$ cat src/rtl/lzrw1_stream_sequencer.sv
// rtl/lzrw1_stream_sequencer.sv - parses an LZRW1 byte stream into literal/copy items for decompressor_top
// One item is held and presented at a time; a fixed GAP cycle after each issue absorbs the decompressor's busy latency.
module lzrw1_stream_sequencer #(
    parameter int COUNT_WIDTH = 16,
    parameter int CTRL_BITS   = 8
) (
    input  logic                   clock,
    input  logic                   reset,
    input  logic                   start,
    input  logic                   abort,
    input  logic [7:0]             s_byte,
    input  logic                   s_valid,
    input  logic                   s_last,
    output logic                   s_ready,
    output logic [15:0]            dec_data_in,
    output logic                   dec_control_word_in,
    output logic                   dec_data_in_valid,
    input  logic                   dec_busy,
    output logic                   busy,
    output logic                   done,
    output logic                   error,
    output logic [COUNT_WIDTH-1:0] item_count,
    output logic [COUNT_WIDTH-1:0] byte_count
);

    localparam logic [2:0] S_IDLE  = 3'd0;
    localparam logic [2:0] S_CTRL  = 3'd1;
    localparam logic [2:0] S_B0    = 3'd2;
    localparam logic [2:0] S_B1    = 3'd3;
    localparam logic [2:0] S_ISSUE = 3'd4;
    localparam logic [2:0] S_GAP   = 3'd5;
    localparam logic [2:0] S_DONE  = 3'd6;
    localparam logic [2:0] S_ERR   = 3'd7;

    localparam logic [2:0] LAST_BIT = 3'(CTRL_BITS - 1);

    logic [2:0]             state_q, state_d;
    logic [7:0]             ctrl_q, ctrl_d;
    logic [2:0]             bit_idx_q, bit_idx_d;
    logic [15:0]            hold_q, hold_d;
    logic                   last_item_q, last_item_d;
    logic                   done_q, done_d;
    logic [COUNT_WIDTH-1:0] item_cnt_q, item_cnt_d;
    logic [COUNT_WIDTH-1:0] byte_cnt_q, byte_cnt_d;

    logic accept;
    logic cur_bit;

    assign s_ready = (state_q == S_CTRL) || (state_q == S_B0) || (state_q == S_B1);
    assign accept  = s_valid && s_ready;
    assign cur_bit = ctrl_q[bit_idx_q];

    always_comb begin
        state_d     = state_q;
        ctrl_d      = ctrl_q;
        bit_idx_d   = bit_idx_q;
        hold_d      = hold_q;
        last_item_d = last_item_q;
        done_d      = 1'b0;
        item_cnt_d  = item_cnt_q;
        byte_cnt_d  = byte_cnt_q;

        if (accept && (byte_cnt_q != '1)) begin
            byte_cnt_d = byte_cnt_q + 1'b1;
        end

        case (state_q)
            S_IDLE, S_DONE, S_ERR: begin
                if (start) begin
                    state_d     = S_CTRL;
                    ctrl_d      = 8'h00;
                    bit_idx_d   = 3'd0;
                    hold_d      = 16'h0000;
                    last_item_d = 1'b0;
                    item_cnt_d  = '0;
                    byte_cnt_d  = '0;
                end
            end
            S_CTRL: begin
                if (accept) begin
                    ctrl_d    = s_byte;
                    bit_idx_d = LAST_BIT;
                    if (s_last) begin
                        state_d = S_DONE;
                        done_d  = 1'b1;
                    end else begin
                        state_d = S_B0;
                    end
                end
            end
            S_B0: begin
                if (accept) begin
                    if (cur_bit) begin
                        hold_d[15:8] = s_byte;
                        state_d      = s_last ? S_ERR : S_B1;
                    end else begin
                        hold_d      = {8'h00, s_byte};
                        last_item_d = s_last;
                        state_d     = S_ISSUE;
                    end
                end
            end
            S_B1: begin
                if (accept) begin
                    hold_d[7:0] = s_byte;
                    last_item_d = s_last;
                    state_d     = S_ISSUE;
                end
            end
            S_ISSUE: begin
                if (!dec_busy) begin
                    if (item_cnt_q != '1) begin
                        item_cnt_d = item_cnt_q + 1'b1;
                    end
                    state_d = S_GAP;
                end
            end
            S_GAP: begin
                if (last_item_q) begin
                    state_d = S_DONE;
                    done_d  = 1'b1;
                end else if (bit_idx_q == 3'd0) begin
                    state_d = S_CTRL;
                end else begin
                    bit_idx_d = bit_idx_q - 1'b1;
                    state_d   = S_B0;
                end
            end
            default: state_d = S_IDLE;
        endcase

        // Abort wins over everything, including a byte accepted this cycle.
        if (abort) begin
            state_d     = S_IDLE;
            ctrl_d      = 8'h00;
            bit_idx_d   = 3'd0;
            hold_d      = 16'h0000;
            last_item_d = 1'b0;
            done_d      = 1'b0;
            item_cnt_d  = '0;
            byte_cnt_d  = '0;
        end
    end

    always_ff @(posedge clock or negedge reset) begin
        if (!reset) begin
            state_q     <= S_IDLE;
            ctrl_q      <= 8'h00;
            bit_idx_q   <= 3'd0;
            hold_q      <= 16'h0000;
            last_item_q <= 1'b0;
            done_q      <= 1'b0;
            item_cnt_q  <= '0;
            byte_cnt_q  <= '0;
        end else begin
            state_q     <= state_d;
            ctrl_q      <= ctrl_d;
            bit_idx_q   <= bit_idx_d;
            hold_q      <= hold_d;
            last_item_q <= last_item_d;
            done_q      <= done_d;
            item_cnt_q  <= item_cnt_d;
            byte_cnt_q  <= byte_cnt_d;
        end
    end

    assign dec_data_in         = hold_q;
    assign dec_control_word_in = cur_bit;
    assign dec_data_in_valid   = (state_q == S_ISSUE) && !dec_busy;
    assign busy                = !((state_q == S_IDLE) || (state_q == S_DONE) || (state_q == S_ERR));
    assign done                = done_q;
    assign error               = (state_q == S_ERR);
    assign item_count          = item_cnt_q;
    assign byte_count          = byte_cnt_q;

endmodule

$ cat config.mk
export PLATFORM = ihp-sg13g2
export DESIGN_NAME = lzrw1_stream_sequencer
export DESIGN_NICKNAME = d
export VERILOG_FILES = /design/src/rtl/lzrw1_stream_sequencer.sv
export SDC_FILE = /design/constraint.sdc
export NUM_CORES = 1
export LEC_CHECK = 0
export BUFFER_PORTS_ARGS = -buffer_cell sg13g2_buf_4
export CAP_MARGIN = 30
export CORE_UTILIZATION = 25
export DETAILED_ROUTE_END_ITERATION = 6
export PLACE_DENSITY_LB_ADDON = 0.3
export SLEW_MARGIN = 15
export SYNTH_ARGS = -nofsm -noshare
export SYNTH_HDL_FRONTEND = slang
export SYNTH_SLANG_ARGS = --single-unit
$ cat constraint.sdc
create_clock -name clock -period 2.9 [get_ports clock]
set_input_delay 0.58 -clock clock [delete_from_list [all_inputs] [get_ports clock]]
set_output_delay 0.58 -clock clock [all_outputs]
set_load 0.05 [all_outputs]
$ cat ihp-sg13g2_excerpts/config.mk
# Some lines of ihp-sg13g2/config.mk
# A value set with ?= is a default, which the design's own settings replace.
export DONT_USE_CELLS += \
sg13g2_lgcp_1 \
sg13g2_sighold \
sg13g2_slgcp_1 \
sg13g2_dfrbp_2
export IO_PLACER_V ?= Metal2
export IO_PLACER_H ?= Metal3
export CORE_MARGIN ?= 17.5
export PLACE_DENSITY ?= 0.65
export MIN_ROUTING_LAYER    ?= Metal2
export MAX_ROUTING_LAYER    ?= Metal5
$ cat ihp-sg13g2_excerpts/tech.lef
# Some lines of ihp-sg13g2/lef/sg13g2_tech.lef
LAYER Metal2
  TYPE ROUTING ;
  DIRECTION VERTICAL ;
  PITCH 0.48 ;
  WIDTH 0.20 ;
END Metal2
LAYER Metal3
  TYPE ROUTING ;
  DIRECTION HORIZONTAL ;
  PITCH 0.42 ;
  WIDTH 0.20 ;
END Metal3
LAYER Metal4
  TYPE ROUTING ;
  DIRECTION VERTICAL ;
  PITCH 0.48 ;
  WIDTH 0.20 ;
END Metal4
LAYER Metal5
  TYPE ROUTING ;
  DIRECTION HORIZONTAL ;
  PITCH 0.42 ;
  WIDTH 0.20 ;
END Metal5
# Some lines of ihp-sg13g2/lef/sg13g2_stdcell.lef
SITE CoreSite
  CLASS CORE ;
  SIZE 0.48 BY 3.78 ;
END CoreSite
$ cat ihp-sg13g2_excerpts/setRC.tcl
# Some lines of ihp-sg13g2/setRC.tcl
# Resistance in kohm and capacitance in pF, per um of wire. Final timing uses extracted values instead.
set_layer_rc -layer Metal2 -resistance 2.53519E-03 -capacitance 1.69121E-04
set_layer_rc -layer Metal3 -resistance 1.54329E-03 -capacitance 1.82832E-04
set_layer_rc -layer Metal4 -resistance 6.31424E-04 -capacitance 1.66454E-04
set_layer_rc -layer Metal5 -resistance 6.84051E-04 -capacitance 8.57431E-05
set_wire_rc -signal -resistance 2.07259E-03 -capacitance 1.73072E-04
set_wire_rc -clock -resistance 2.48603E-03 -capacitance 1.44812E-04
$ cat ihp-sg13g2_excerpts/cells.lib
/* An excerpt, not the whole library; the values are those that the flow read. It holds, for a
   selection of cell families, the type with the most instances after synthesis of the first run.
   Some cells of the worst setup path after layout of the first run are included. Some of that
   path's arcs have their delay table, with only the index points near the path's slews and loads.
   Other cells, attributes and tables are omitted. */
/* ihp-sg13g2/lib/sg13g2_stdcell_typ_1p20V_25C.lib */
library (sg13g2_stdcell_typ_1p20V_25C) {
  delay_model : table_lookup;
  capacitive_load_unit (1,pf);
  leakage_power_unit : "1pW";
  time_unit : "1ns";
  voltage_unit : "1V";
  nom_temperature : 25;
  nom_voltage : 1.2;
  operating_conditions (sg13g2_stdcell_typ_1p20V_25C) {
    process : 1;
    temperature : 25;
    voltage : 1.2;
  }
  lu_table_template (TIMING_DELAY_7x7ds1) {
    variable_1 : input_net_transition;
    variable_2 : total_output_net_capacitance;
  }
  cell (sg13g2_a21o_1) {
    area : 12.7008;
    cell_leakage_power : 158.296;
    pin (X) {
      direction : "output";
      function : "((A1*A2)+B1)";
    }
    pin (A1) {
      direction : "input";
      capacitance : 0.00271758;
      rise_capacitance : 0.00270998;
      fall_capacitance : 0.00272519;
    }
    pin (A2) {
      direction : "input";
      capacitance : 0.00280734;
      rise_capacitance : 0.00285139;
      fall_capacitance : 0.00276328;
    }
    pin (B1) {
      direction : "input";
      capacitance : 0.00263163;
      rise_capacitance : 0.00269596;
      fall_capacitance : 0.00256731;
    }
  }
  cell (sg13g2_buf_1) {
    area : 7.2576;
    pin (X) {
      direction : "output";
      function : "A";
      timing () {
        related_pin : "A";
        timing_sense : positive_unate;
        timing_type : combinational;
        cell_rise (TIMING_DELAY_7x7ds1) {
          index_1 ("0.0186, 0.0966, 0.174");
          index_2 ("0.001, 0.0234, 0.039, 0.0648");
          values ( \
            "0.0497009, 0.115315, 0.158891, 0.230819", \
            "0.0829743, 0.149228, 0.192875, 0.26469", \
            "0.103788, 0.170779, 0.214343, 0.286279" \
          );
        }
      }
    }
    pin (A) {
      direction : "input";
      capacitance : 0.00226339;
      rise_capacitance : 0.00229273;
      fall_capacitance : 0.00223405;
    }
  }
  cell (sg13g2_buf_4) {
    area : 14.5152;
    pin (X) {
      direction : "output";
      function : "A";
      timing () {
        related_pin : "A";
        timing_sense : positive_unate;
        timing_type : combinational;
        cell_rise (TIMING_DELAY_7x7ds1) {
          index_1 ("0.0186, 0.0966");
          index_2 ("0.001, 0.0936, 0.156");
          values ( \
            "0.0708627, 0.146472, 0.190494", \
            "0.112562, 0.189354, 0.233147" \
          );
        }
      }
    }
    pin (A) {
      direction : "input";
      capacitance : 0.00370215;
      rise_capacitance : 0.0038592;
      fall_capacitance : 0.00354511;
    }
  }
  cell (sg13g2_dfrbpq_1) {
    area : 48.9888;
    cell_leakage_power : 510.516;
    pin (Q) {
      direction : "output";
      function : "IQ";
      timing () {
        related_pin : "CLK";
        timing_sense : non_unate;
        timing_type : rising_edge;
        cell_rise (TIMING_DELAY_7x7ds1) {
          index_1 ("0.0186, 0.0966");
          index_2 ("0.001, 0.0234");
          values ( \
            "0.156312, 0.221556", \
            "0.193883, 0.259702" \
          );
        }
      }
    }
    pin (CLK) {
      direction : "input";
      capacitance : 0.00276968;
      rise_capacitance : 0.00296935;
      fall_capacitance : 0.00253673;
    }
    pin (D) {
      direction : "input";
      capacitance : 0.00141962;
      rise_capacitance : 0.00140953;
      fall_capacitance : 0.00142972;
    }
    pin (RESET_B) {
      direction : "input";
      capacitance : 0.00508666;
      rise_capacitance : 0.00509659;
      fall_capacitance : 0.00507838;
    }
    ff (IQ,IQN) {
      clear : "RESET_B'";
      clocked_on : "CLK";
      next_state : "D";
    }
  }
  cell (sg13g2_nand2_1) {
    area : 7.2576;
    cell_leakage_power : 81.2456;
    pin (Y) {
      direction : "output";
      function : "!(A*B)";
      timing () {
        related_pin : "A";
        timing_sense : negative_unate;
        timing_type : combinational;
        cell_fall (TIMING_DELAY_7x7ds1) {
          index_1 ("0.0186, 0.0966, 0.174, 0.3294");
          index_2 ("0.001, 0.0234");
          values ( \
            "0.0301493, 0.124142", \
            "0.0529312, 0.165599", \
            "0.0657727, 0.201198", \
            "0.083334, 0.257155" \
          );
        }
      }
    }
    pin (A) {
      direction : "input";
      capacitance : 0.00288593;
      rise_capacitance : 0.00292764;
      fall_capacitance : 0.00284422;
    }
    pin (B) {
      direction : "input";
      capacitance : 0.00297812;
      rise_capacitance : 0.00309603;
      fall_capacitance : 0.0028602;
    }
  }
  cell (sg13g2_nor2_1) {
    area : 7.2576;
    cell_leakage_power : 82.9235;
    pin (Y) {
      direction : "output";
      function : "!(A+B)";
      timing () {
        related_pin : "B";
        timing_sense : negative_unate;
        timing_type : combinational;
        cell_rise (TIMING_DELAY_7x7ds1) {
          index_1 ("0.0186, 0.0966");
          index_2 ("0.001, 0.0234");
          values ( \
            "0.0354437, 0.167884", \
            "0.0583183, 0.203188" \
          );
        }
      }
    }
    pin (A) {
      direction : "input";
      capacitance : 0.00304068;
      rise_capacitance : 0.00301218;
      fall_capacitance : 0.00306918;
    }
    pin (B) {
      direction : "input";
      capacitance : 0.00291906;
      rise_capacitance : 0.00299277;
      fall_capacitance : 0.00284534;
    }
  }
  cell (sg13g2_o21ai_1) {
    area : 9.072;
    cell_leakage_power : 126.64;
    pin (Y) {
      direction : "output";
      function : "!((A1+A2)*B1)";
    }
    pin (A1) {
      direction : "input";
      capacitance : 0.00337155;
      rise_capacitance : 0.00346418;
      fall_capacitance : 0.00327892;
    }
    pin (A2) {
      direction : "input";
      capacitance : 0.0033406;
      rise_capacitance : 0.00352754;
      fall_capacitance : 0.00315366;
    }
    pin (B1) {
      direction : "input";
      capacitance : 0.00320963;
      rise_capacitance : 0.00329962;
      fall_capacitance : 0.00311964;
    }
  }
}
The excerpt's cells in the synthesized netlist of the first run:

Cells by type
* dfrbpq_1: count 64, area of all instances 3135.3 µm²
* nand2_1: count 41, area of all instances 297.6 µm²
* nor2_1: count 40, area of all instances 290.3 µm²
* o21ai_1: count 36, area of all instances 326.6 µm²
* a21o_1: count 23, area of all instances 292.1 µm²
* buf_1: count 9, area of all instances 65.3 µm²
* buf_4: count 6, area of all instances 87.1 µm²
* other types (28): count 192, area of all instances 2082.6 µm²
* all cells: count 411, area of all instances 6576.9 µm²

Cell delays on the worst setup path of the routed design of the first run:

With extracted wires. A load is pins plus wire; the timer also models wire resistance, so a delay can differ from the table's value at that load.

* path type: register -> output
* clock arrival at the launching flip-flop: 0.2866 ns

Arcs
* dfrbpq_1: pins CLK->Q, edges rise->rise, input wire delay 0.0000 ns, input slew 0.0268 ns, fanout 4, output load 0.0127 pF, arc delay 0.1944 ns, arrival at the output 0.4809 ns
* buf_1: pins A->X, edges rise->rise, input wire delay 0.0001 ns, input slew 0.0604 ns, fanout 6, output load 0.0250 pF, arc delay 0.1379 ns, arrival at the output 0.6189 ns
* buf_1: pins A->X, edges rise->rise, input wire delay 0.0001 ns, input slew 0.1083 ns, fanout 6, output load 0.0297 pF, arc delay 0.1698 ns, arrival at the output 0.7889 ns
* nand2_1: pins A->Y, edges rise->fall, input wire delay 0.0005 ns, input slew 0.1272 ns, fanout 2, output load 0.0116 pF, arc delay 0.1158 ns, arrival at the output 0.9052 ns
* nor2_1: pins B->Y, edges fall->rise, input wire delay 0.0002 ns, input slew 0.0944 ns, fanout 1, output load 0.0052 pF, arc delay 0.0847 ns, arrival at the output 0.9901 ns
* buf_4: pins A->X, edges rise->rise, input wire delay 0.0000 ns, input slew 0.0722 ns, fanout 1, output load 0.0529 pF, arc delay 0.1419 ns, arrival at the output 1.1320 ns

* arrival time: 1.1327 ns
* required time: 2.3200 ns
* setup slack: 1.1873 ns

==> impl_metrics.json, run 1 <==
{
  "clkLatencyLatePin_ns": 0.30,
  "netlist_top_cells_count": "sg13g2_dfrbpq_1 (64), sg13g2_nand2_1 (41), sg13g2_nor2_1 (40)",
  "first_global_vias": 3356,
  "grt_pass1_wl_um": 22700,
  "cp-start-kind": "flip-flop",
  "yosysSeqAreaShare_pct": 47.7,
  "cap_viol_max_count": 0,
  "postSynthCellCount": 411,
  "final_layout_size_suffix_gt1_share_pct": 19.0,
  "power.leakage_nw": 1140,
  "diodes_inserted": 0,
  "placement_rows": 42,
  "grt_start_max_net_pins": 17,
  "avgRoutedWirePerCell_um": 28.7,
  "category_of_the_most_critical_setup_path": "flip-flop to output port",
  "mappedNetlistArea_sq_mm": 0.00658,
  "req_time_crit_path_ns": 2.32,
  "crit_path_cell_trace": "buf_1 -> buf_1 -> nand2_1 -> nor2_1 -> buf_4",
  "global_route.usage.total_pct": 5.17,
  "grt_antenna_before_repair": 0,
  "top_level_ports": 69,
  "placement.setup.worst_slack_ns": 1.13,
  "vdd_ir_drop_max_uv": 3240,
  "synth_seq_cells": 64,
  "setup-tns-final_ns": 0,
  "instances_no_fill": 505,
  "synth_cell_types": 35,
  "critical_path_peak_fanout": 6,
  "placed_cells": 488,
  "cpMostUsedCell": "sg13g2_buf_1",
  "worstPathArrival_ns": 1.13,
  "postCtsResizedCells": 0,
  "most_repeated_cell_in_the_gate_level_netlist_after_synthesis": "sg13g2_dfrbpq_1",
  "ant_nets": 0,
  "period_share_pct": 59.1,
  "vias": 3186,
  "design.final.nets": 522,
  "cts.path.max_buffers": 2,
  "num_clock_sinks": 64,
  "cts.reportedPaths.clkPinSlew_ns": 0.03,
  "buffer_ports.inserted": 68,
  "power.share.clock_pct": 34.6,
  "routed_via_density": 6.31,
  "fin_total_pwr_mw": 3.30,
  "worst-slew-pin-transition_ns": 0.523,
  "hold_buffers": 0,
  "synthesis.nets": 426,
  "hold_path_class": "flip-flop to flip-flop",
  "cell_type_with_the_highest_aggregate_area_in_the_netlist": "sg13g2_dfrbpq_1",
  "grt_setup_unrepaired": "false",
  "status": "finished with violations",
  "p_seq_share_pct": 41.2,
  "effective_utilization_at_floorplan_pct": 25.6,
  "synth.top_cells.by_area": "sg13g2_dfrbpq_1 (48%), sg13g2_o21ai_1 (5.0%), sg13g2_nand2_1 (4.5%)",
  "failing_checks": "fanout limit",
  "root_buffer": "sg13g2_buf_8",
  "dpl.hpwl_um": 11200,
  "core_region_area_sq_mm": 0.0257,
  "layout_setup_ws_ns": 1.19,
  "power_switching_uw": 858,
  "detail_route.iter0.violations": 158,
  "drtPass1Iterations": 6,
  "cts_tree": "done",
  "num_tap_cells": 0,
  "post_cts.repair.setup_buffers": 0,
  "synth_largest_type_area_fraction_pct": 47.7,
  "timing.critical_path.slowest_cell_delay_ns": 0.19,
  "routed_wl_um": 14500,
  "finalHoldWorstSlack_ns": 0.289,
  "avgSynthCellArea_sq_um": 16.0,
  "timing.max_slew.rel_slack_pct": 79.1,
  "flow.area_growth_from_synthesis_pct": 26.3,
  "die_h_um": 197,
  "setup_viol": 0,
  "synth_warnings": 1,
  "floorplan.die.width_um": 197,
  "overflow": 0,
  "cellInternalPower_mw": 2.44,
  "skew_ns": 0.0163,
  "h_tree_levels": 4,
  "remaining_drc_errors": 0,
  "pwr_density_cell_mw_per_mm2": 397,
  "pwr-share-comb_pct": 24.3,
  "fanout_violations": 1,
  "switching_share_pct": 26.0,
  "hold_viol_final": 0,
  "cts-buffers-inserted": 17,
  "gpl_congestion": 0.524,
  "cp-end-kind": "output port",
  "ys_dominant_reg_cell": "sg13g2_dfrbpq_1",
  "slowest_stage": "sg13g2_dfrbpq_1",
  "maxClockFrequency_mhz": 584,
  "period_minus_slack_ns": 1.71,
  "die-area_sq_mm": 0.0389,
  "final_count_of_pins_violating_max_slew": 0
}
[state kept, by name, indices dropped and copies added (netlist names)]
register,cells
last_item_q,1
dec_data_in,16
bit_idx_q,3
item_count,16
byte_count,16
done,1
state_q,3
ctrl_q,8
[power groups by stage]
stage / Combinational [mW] / Sequential, mW / Clock (mW)
2_1_floorplan: 0.582 / 1.38 / 0
3_3_place_gp: 0.798 / 1.37 / 0
3_5_place_dp: 0.804 / 1.37 / 0
4_1_cts: 0.809 / 1.36 / 1.17
5_1_grt: 0.887 / 1.37 / 1.21
6_report: 0.801 / 1.36 / 1.14
[final cells by class]
cell class | count | area, sq um
clock buffers | 17 | 749
fillers | 1682 | 17400
inverters | 17 | 94.3
multi-input cells | 308 | 3120
flip-flops and latches | 64 | 3140
repair buffers | 99 | 1210
[worst max-delay path: cells and delay by family, from the launching register on]
kind,cells,cell delay (ns)
and+or+nand+nor,2,0.20
buffers and inverters,3,0.45
DFF,1,0.19
[cell usage in the layout, fill, tap and decap left out, drive strengths merged]
master    n
a22oi     9
inv      17
and4      3
nor2     42
buf     116
xnor2     5
nor3     22
dfrbpq   64
or3       9
nor2b     4
and2     13
nor4      8
xor2      1
o21ai    36
and3      4
a21oi    23
a221oi    2
nand2    44
nand2b    9
a21o     23
nand3b    2
nand3    11
nand4    12
mux2     14
or2      10
mux4      2
[metal layers]
layer	part of all wire, %	wire length (um)	track usage (%)
Metal5	0	0	0
Metal4	0.83	120	0.0228
Metal3	47	6760	8.70
Metal2	53	7630	12.3
[per-stage QoR]
step	cell area, sq um	utilization, %
2_1_floorplan	6580	-
3_3_place_gp	7560	29.4
4_1_cts	8310	32.4
5_1_grt	8310	32.4
6_report	8310	32.4
3_5_place_dp	7560	29.4
[path summary, 6_finish.rpt]
path	start	end	slack, ns	cells after the start
hold reg to reg	dec_data_in[10]$_DFFE_PN0P_	dec_data_in[10]$_DFFE_PN0P_	0.29	2
hold / removal	dec_data_in[10]$_DFFE_PN0P_	dec_data_in[10]$_DFFE_PN0P_	0.29	2
max in group asynchronous	reset	byte_count[14]$_DFF_PN0_	1.72	4
setup / recovery	state_q[2]$_DFFE_PN0P_	dec_data_in_valid	1.19	5
min in group asynchronous	reset	dec_data_in[13]$_DFFE_PN0P_	0.50	1
setup reg to reg	state_q[2]$_DFFE_PN0P_	ctrl_q[5]$_DFFE_PN0P_	1.34	6
[kinds of logic (layout without fill, tap and decap cells)]
family          after synthesis  count (layout)  share of synthesized area (%)
buf+inv                      39             133                           4.94
compound gates               93              93                           14.5
simple gates                193             193                           26.5
flops                        64              64                           47.7
xor+xnor                      6               6                           1.32
mux                          16              16                           5.02
(Power assumes the default switching activity.)
==> run 2, diff against run 1 <==
==> constraint.sdc (replaced) <==
create_clock -name clock -period 1.6 [get_ports clock]
set_input_delay 0.32 -clock clock [delete_from_list [all_inputs] [get_ports clock]]
set_output_delay 0.32 -clock clock [all_outputs]
set_load 0.05 [all_outputs]
==> impl_metrics.json, run 2 (synthesis results as in run 1) <==
{
  "status": "finished with violations",
  "failing_checks": "fanout limit",
  "die_h_um": 197,
  "drtPass1Iterations": 4,
  "timing.max_slew.rel_slack_pct": 87.2,
  "cts_tree": "done",
  "crit_path_cell_trace": "mux4_1 -> mux2_1 -> buf_4",
  "die-area_sq_mm": 0.0389,
  "flow.area_growth_from_synthesis_pct": 27.8,
  "global_route.usage.total_pct": 5.30,
  "cp-start-kind": "flip-flop",
  "category_of_the_most_critical_setup_path": "flip-flop to output port",
  "crit-reg2reg-launch": "state_q[2]$_DFFE_PN0P_",
  "detail_route.iter0.violations": 154,
  "maxClockFrequency_mhz": 688,
  "root_buffer": "sg13g2_buf_8",
  "clkLatencyLatePin_ns": 0.30,
  "setup_viol": 0,
  "cts.path.max_buffers": 2,
  "diodes_inserted": 0,
  "final_common_cell": "sg13g2_buf_4",
  "worst_setup_path_endpoint": "dec_control_word_in",
  "power.leakage_nw": 1130,
  "post_cts.repair.setup_buffers": 0,
  "top_level_ports": 69,
  "placement_rows": 42,
  "routed_via_density": 6.28,
  "timing.critical_path.slowest_cell_delay_ns": 0.26,
  "fillCellCount": 1688,
  "cp_num_cells": 3,
  "rr_endpoint": "ctrl_q[3]$_DFFE_PN0P_",
  "remaining_drc_errors": 0,
  "slowest_stage": "sg13g2_mux4_1",
  "period_share_pct": 90.8,
  "grt_setup_unrepaired": "false",
  "globalRoute.busiestLayer": "Metal2",
  "design.final.nets": 534,
  "crit_family": "multiplexers",
  "cp.buffers_inverters": 1,
  "overflow": 0,
  "grt_start_max_net_pins": 17,
  "final_layout_size_suffix_gt1_share_pct": 19.0,
  "buffer_ports.inserted": 68,
  "pwr_density_cell_mw_per_mm2": 714,
  "floorplan.die.width_um": 197,
  "cap_viol_max_count": 0,
  "cp-startpoint": "bit_idx_q[0]$_DFFE_PN0P_",
  "cp-end-kind": "output port",
  "dpl.hpwl_um": 11400,
  "first_global_vias": 3465,
  "cts-buffers-inserted": 17,
  "gpl_congestion": 0.520,
  "h_tree_levels": 4,
  "r2r.worst_path.cells": 7,
  "final_count_of_pins_violating_max_slew": 0,
  "num_tap_cells": 0,
  "vdd_ir_drop_max_uv": 23400,
  "period_minus_slack_ns": 1.45,
  "grt_antenna_before_repair": 0,
  "metal3_track_usage_gr_pct": 8.93,
  "placed_cell_area_sq_mm": 0.00765,
  "multi_input_area_sq_mm": 0.00312,
  "grt_pass1_wl_um": 23300,
  "r2r_slack_ns": 0.18,
  "cts.reportedPaths.clkPinSlew_ns": 0.03,
  "setup-tns-final_ns": 0,
  "ant_nets": 0,
  "core_region_area_sq_mm": 0.0257,
  "req_time_crit_path_ns": 1.28,
  "routed_wl_um": 14500,
  "metal2_usage_grt_pct": 12.6,
  "design_area_sq_mm": 0.00841,
  "skew_ns": 0.0110,
  "seqCellArea_sq_mm": 0.00314,
  "worst-slew-pin-transition_ns": 0.322,
  "postCtsResizedCells": 0,
  "num_clock_sinks": 64,
  "critical_path_peak_fanout": 6,
  "worstPathArrival_ns": 1.13,
  "hold_buffers": 0,
  "vias": 3247,
  "final_cell_mix": "sg13g2_buf_4 (69), sg13g2_dfrbpq_1 (64), sg13g2_nand2_1 (41), sg13g2_nor2_1 (40), sg13g2_buf_1 (40)",
  "avgRoutedWirePerCell_um": 28.1,
  "hold_path_class": "primary input to async pin",
  "grtUsagemetal4_pct": 0.0342,
  "effective_utilization_at_floorplan_pct": 25.6,
  "hold_viol_final": 0,
  "fanout_violations": 1
}
run 2: worst min path at each step:
| stage | slack [ns] | cells past startpoint | endpoint |
|---|---|---|---|
| after CTS | 0.22 | 1 | dec_data_in[5]$_DFFE_PN0P_ |
| after global placement | 0.28 | 2 | dec_data_in[10]$_DFFE_PN0P_ |
| after floorplan | 0.30 | 1 | ctrl_q[1]$_DFFE_PN0P_ |
| after global routing | 0.21 | 1 | dec_data_in[5]$_DFFE_PN0P_ |
| after detailed placement | 0.28 | 2 | dec_data_in[10]$_DFFE_PN0P_ |
| final | 0.22 | 1 | dec_data_in[5]$_DFFE_PN0P_ |
run 2: power by group:
part	switching (mW)	internal (mW)
clock network	0.567	1.49
registers	0.102	2.37
logic	0.888	0.581
run 2: layer usage:
layer	wire (um)	vias to the layer above
Metal5	0	-
Metal4	176	0
Metal3	6760	36
Metal2	7590	1503
Metal1	-	1708
run 2: stage by stage:
stage	util (%)	setup WS [ns]	power [mW]	hold slack, ns	instances
after global routing	32.7	0.0213	6.30	0.206	517
after detailed placement	29.8	0.131	3.98	0.278	500
after floorplan	-	0.247	3.56	0.299	411
after global placement	29.8	0.162	3.97	0.277	500
after CTS	32.7	0.0382	6.07	0.218	517
final	32.7	0.147	6.01	0.225	517
run 2: area by class of cell:
cell class | instances | area share [%]
Inverter | 17 | 1.12
Clock buffer | 17 | 8.91
Timing Repair Buffer | 111 | 15.6
Multi-Input combinational cell | 308 | 37.1
Sequential cell | 64 | 37.3
==> run 3, diff against run 2 <==
--- a/config.mk
+++ b/config.mk
@@ -7,10 +7,10 @@
 export LEC_CHECK = 0
 export BUFFER_PORTS_ARGS = -buffer_cell sg13g2_buf_4
 export CAP_MARGIN = 30
+export CORE_MARGIN = 20
 export CORE_UTILIZATION = 25
 export DETAILED_ROUTE_END_ITERATION = 6
 export PLACE_DENSITY_LB_ADDON = 0.3
-export SLEW_MARGIN = 15
 export SYNTH_ARGS = -nofsm -noshare
 export SYNTH_HDL_FRONTEND = slang
 export SYNTH_SLANG_ARGS = --single-unit
==> impl_metrics.json, run 3 (synthesis results as in run 1) <==
{
  "timing.critical_path.slowest_cell_delay_ns": 0.26,
  "core_region_area_sq_mm": 0.0257,
  "fillCellCount": 1693,
  "floorplan.die.width_um": 202,
  "hold_buffers": 0,
  "global_route.usage.total_pct": 4.91,
  "die_h_um": 202,
  "skew_ns": 0.00363,
  "worstPathArrival_ns": 1.13,
  "worst-slew-pin-transition_ns": 0.374,
  "grt_antenna_before_repair": 0,
  "final_common_cell": "sg13g2_buf_4",
  "cts.path.max_buffers": 2,
  "first_global_vias": 3358,
  "maxClockFrequency_mhz": 689,
  "setup_viol": 0,
  "cap_viol_max_count": 0,
  "cts-buffers-inserted": 17,
  "grt_pass1_wl_um": 22900,
  "pwr_density_cell_mw_per_mm2": 718,
  "timing.max_slew.rel_slack_pct": 85.1,
  "globalRoute.busiestLayer": "Metal2",
  "final_util_pct": 32.6,
  "h_tree_levels": 4,
  "metal2_usage_grt_pct": 12.1,
  "design_area_sq_mm": 0.00836,
  "finalHoldWorstSlack_ns": 0.222,
  "num_clock_sinks": 64,
  "ant_nets": 0,
  "top_level_ports": 69,
  "avgRoutedWirePerCell_um": 29.1,
  "cp_num_cells": 3,
  "fin_total_pwr_mw": 6.01,
  "flow.area_growth_from_synthesis_pct": 27.2,
  "critical_path_peak_fanout": 6,
  "detail_route.iter0.violations": 163,
  "placed_cell_area_sq_mm": 0.00762,
  "setup-tns-final_ns": 0,
  "dpl.hpwl_um": 11500,
  "num_tap_cells": 0,
  "req_time_crit_path_ns": 1.28,
  "post_cts.repair.setup_buffers": 0,
  "grtUsagemetal4_pct": 0,
  "remaining_drc_errors": 0,
  "slowest_stage": "sg13g2_mux4_1",
  "placed_cells": 495,
  "vias": 3212,
  "fanout_violations": 1,
  "hold_path_class": "primary input to async pin",
  "r2r.worst_path.cells": 6,
  "multi_input_area_sq_mm": 0.00312,
  "period_share_pct": 90.7,
  "overflow": 0,
  "routed_wl_um": 14900,
  "design.final.nets": 529,
  "failing_checks": "fanout limit",
  "crit_family": "multiplexers",
  "grt_start_max_net_pins": 17,
  "hold_viol_final": 0,
  "crit-reg2reg-launch": "item_count[1]$_DFFE_PN0P_",
  "final_count_of_pins_violating_max_slew": 0,
  "clkLatencyLatePin_ns": 0.29,
  "root_buffer": "sg13g2_buf_8",
  "cp-start-kind": "flip-flop",
  "r2r_slack_ns": 0.15,
  "status": "finished with violations",
  "routed_via_density": 6.27,
  "grt_setup_unrepaired": "false",
  "metal3_length_um": 6850,
  "vdd_ir_drop_max_uv": 15100,
  "drtPass1Iterations": 4,
  "die-area_sq_mm": 0.0409,
  "rr_endpoint": "item_count[10]$_DFFE_PN0P_",
  "cp-end-kind": "output port",
  "final_cell_mix": "sg13g2_buf_4 (68), sg13g2_dfrbpq_1 (64), sg13g2_nand2_1 (41), sg13g2_nor2_1 (40), sg13g2_o21ai_1 (36)",
  "metal2Wirelength_um": 7890,
  "wl_metal4_um": 173,
  "layout_setup_ws_ns": 0.149,
  "cts_tree": "done",
  "seqCellArea_sq_mm": 0.00314,
  "diodes_inserted": 0,
  "final_layout_size_suffix_gt1_share_pct": 19.1,
  "category_of_the_most_critical_setup_path": "flip-flop to output port",
  "placement_rows": 42,
  "cp.buffers_inverters": 1,
  "cts.reportedPaths.clkPinSlew_ns": 0.03,
  "metal3_track_usage_gr_pct": 8.03,
  "placement.setup.worst_slack_ns": 0.172,
  "crit_path_cell_trace": "mux4_1 -> mux2_1 -> buf_4",
  "period_minus_slack_ns": 1.45,
  "postCtsResizedCells": 0,
  "effective_utilization_at_floorplan_pct": 25.6,
  "instances_no_fill": 512,
  "buffer_ports.inserted": 68,
  "gpl_congestion": 0.540,
  "power.leakage_nw": 1130
}
-- run 3: changes by cell type in the layout (fill, tap and decap cells not counted), sizes merged --
cell / before / now
buf: 128 / 123
-- run 3: area by class of cell --
cell class	instances	area share [%]
Clock buffer	17	8.96
Inverter	17	1.13
Timing Repair Buffer	106	15.2
Sequential cell	64	37.5
Multi-Input combinational cell	308	37.3
-- run 3: worst max-delay path by stage --
stage | startpoint | endpoint | slack (ns)
after floorplan | byte_count[8]$_DFF_PN0_ | byte_count[4]$_DFF_PN0_ | 0.25
after global placement | item_count[1]$_DFFE_PN0P_ | item_count[10]$_DFFE_PN0P_ | 0.19
after detailed placement | item_count[1]$_DFFE_PN0P_ | item_count[10]$_DFFE_PN0P_ | 0.17
after CTS | bit_idx_q[0]$_DFFE_PN0P_ | dec_control_word_in | 0.13
after global routing | item_count[0]$_DFFE_PN0P_ | item_count[10]$_DFFE_PN0P_ | 0.03
final | bit_idx_q[0]$_DFFE_PN0P_ | dec_control_word_in | 0.15
-- run 3: power breakdown --
| part | total [mW] | switching [mW] | internal [mW] |
|---|---|---|---|
| clock network | 2.06 | 0.568 | 1.49 |
| logic | 1.47 | 0.893 | 0.576 |
| registers | 2.48 | 0.104 | 2.37 |
| total | 6.01 | 1.57 | 4.44 |
-- run 3: layer usage --
metal | part of all wire, % | vias up
Metal1 | - | 1693
Metal2 | 53 | 1479
Metal3 | 46 | 40
Metal4 | 1.2 | 0
Metal5 | 0 | -
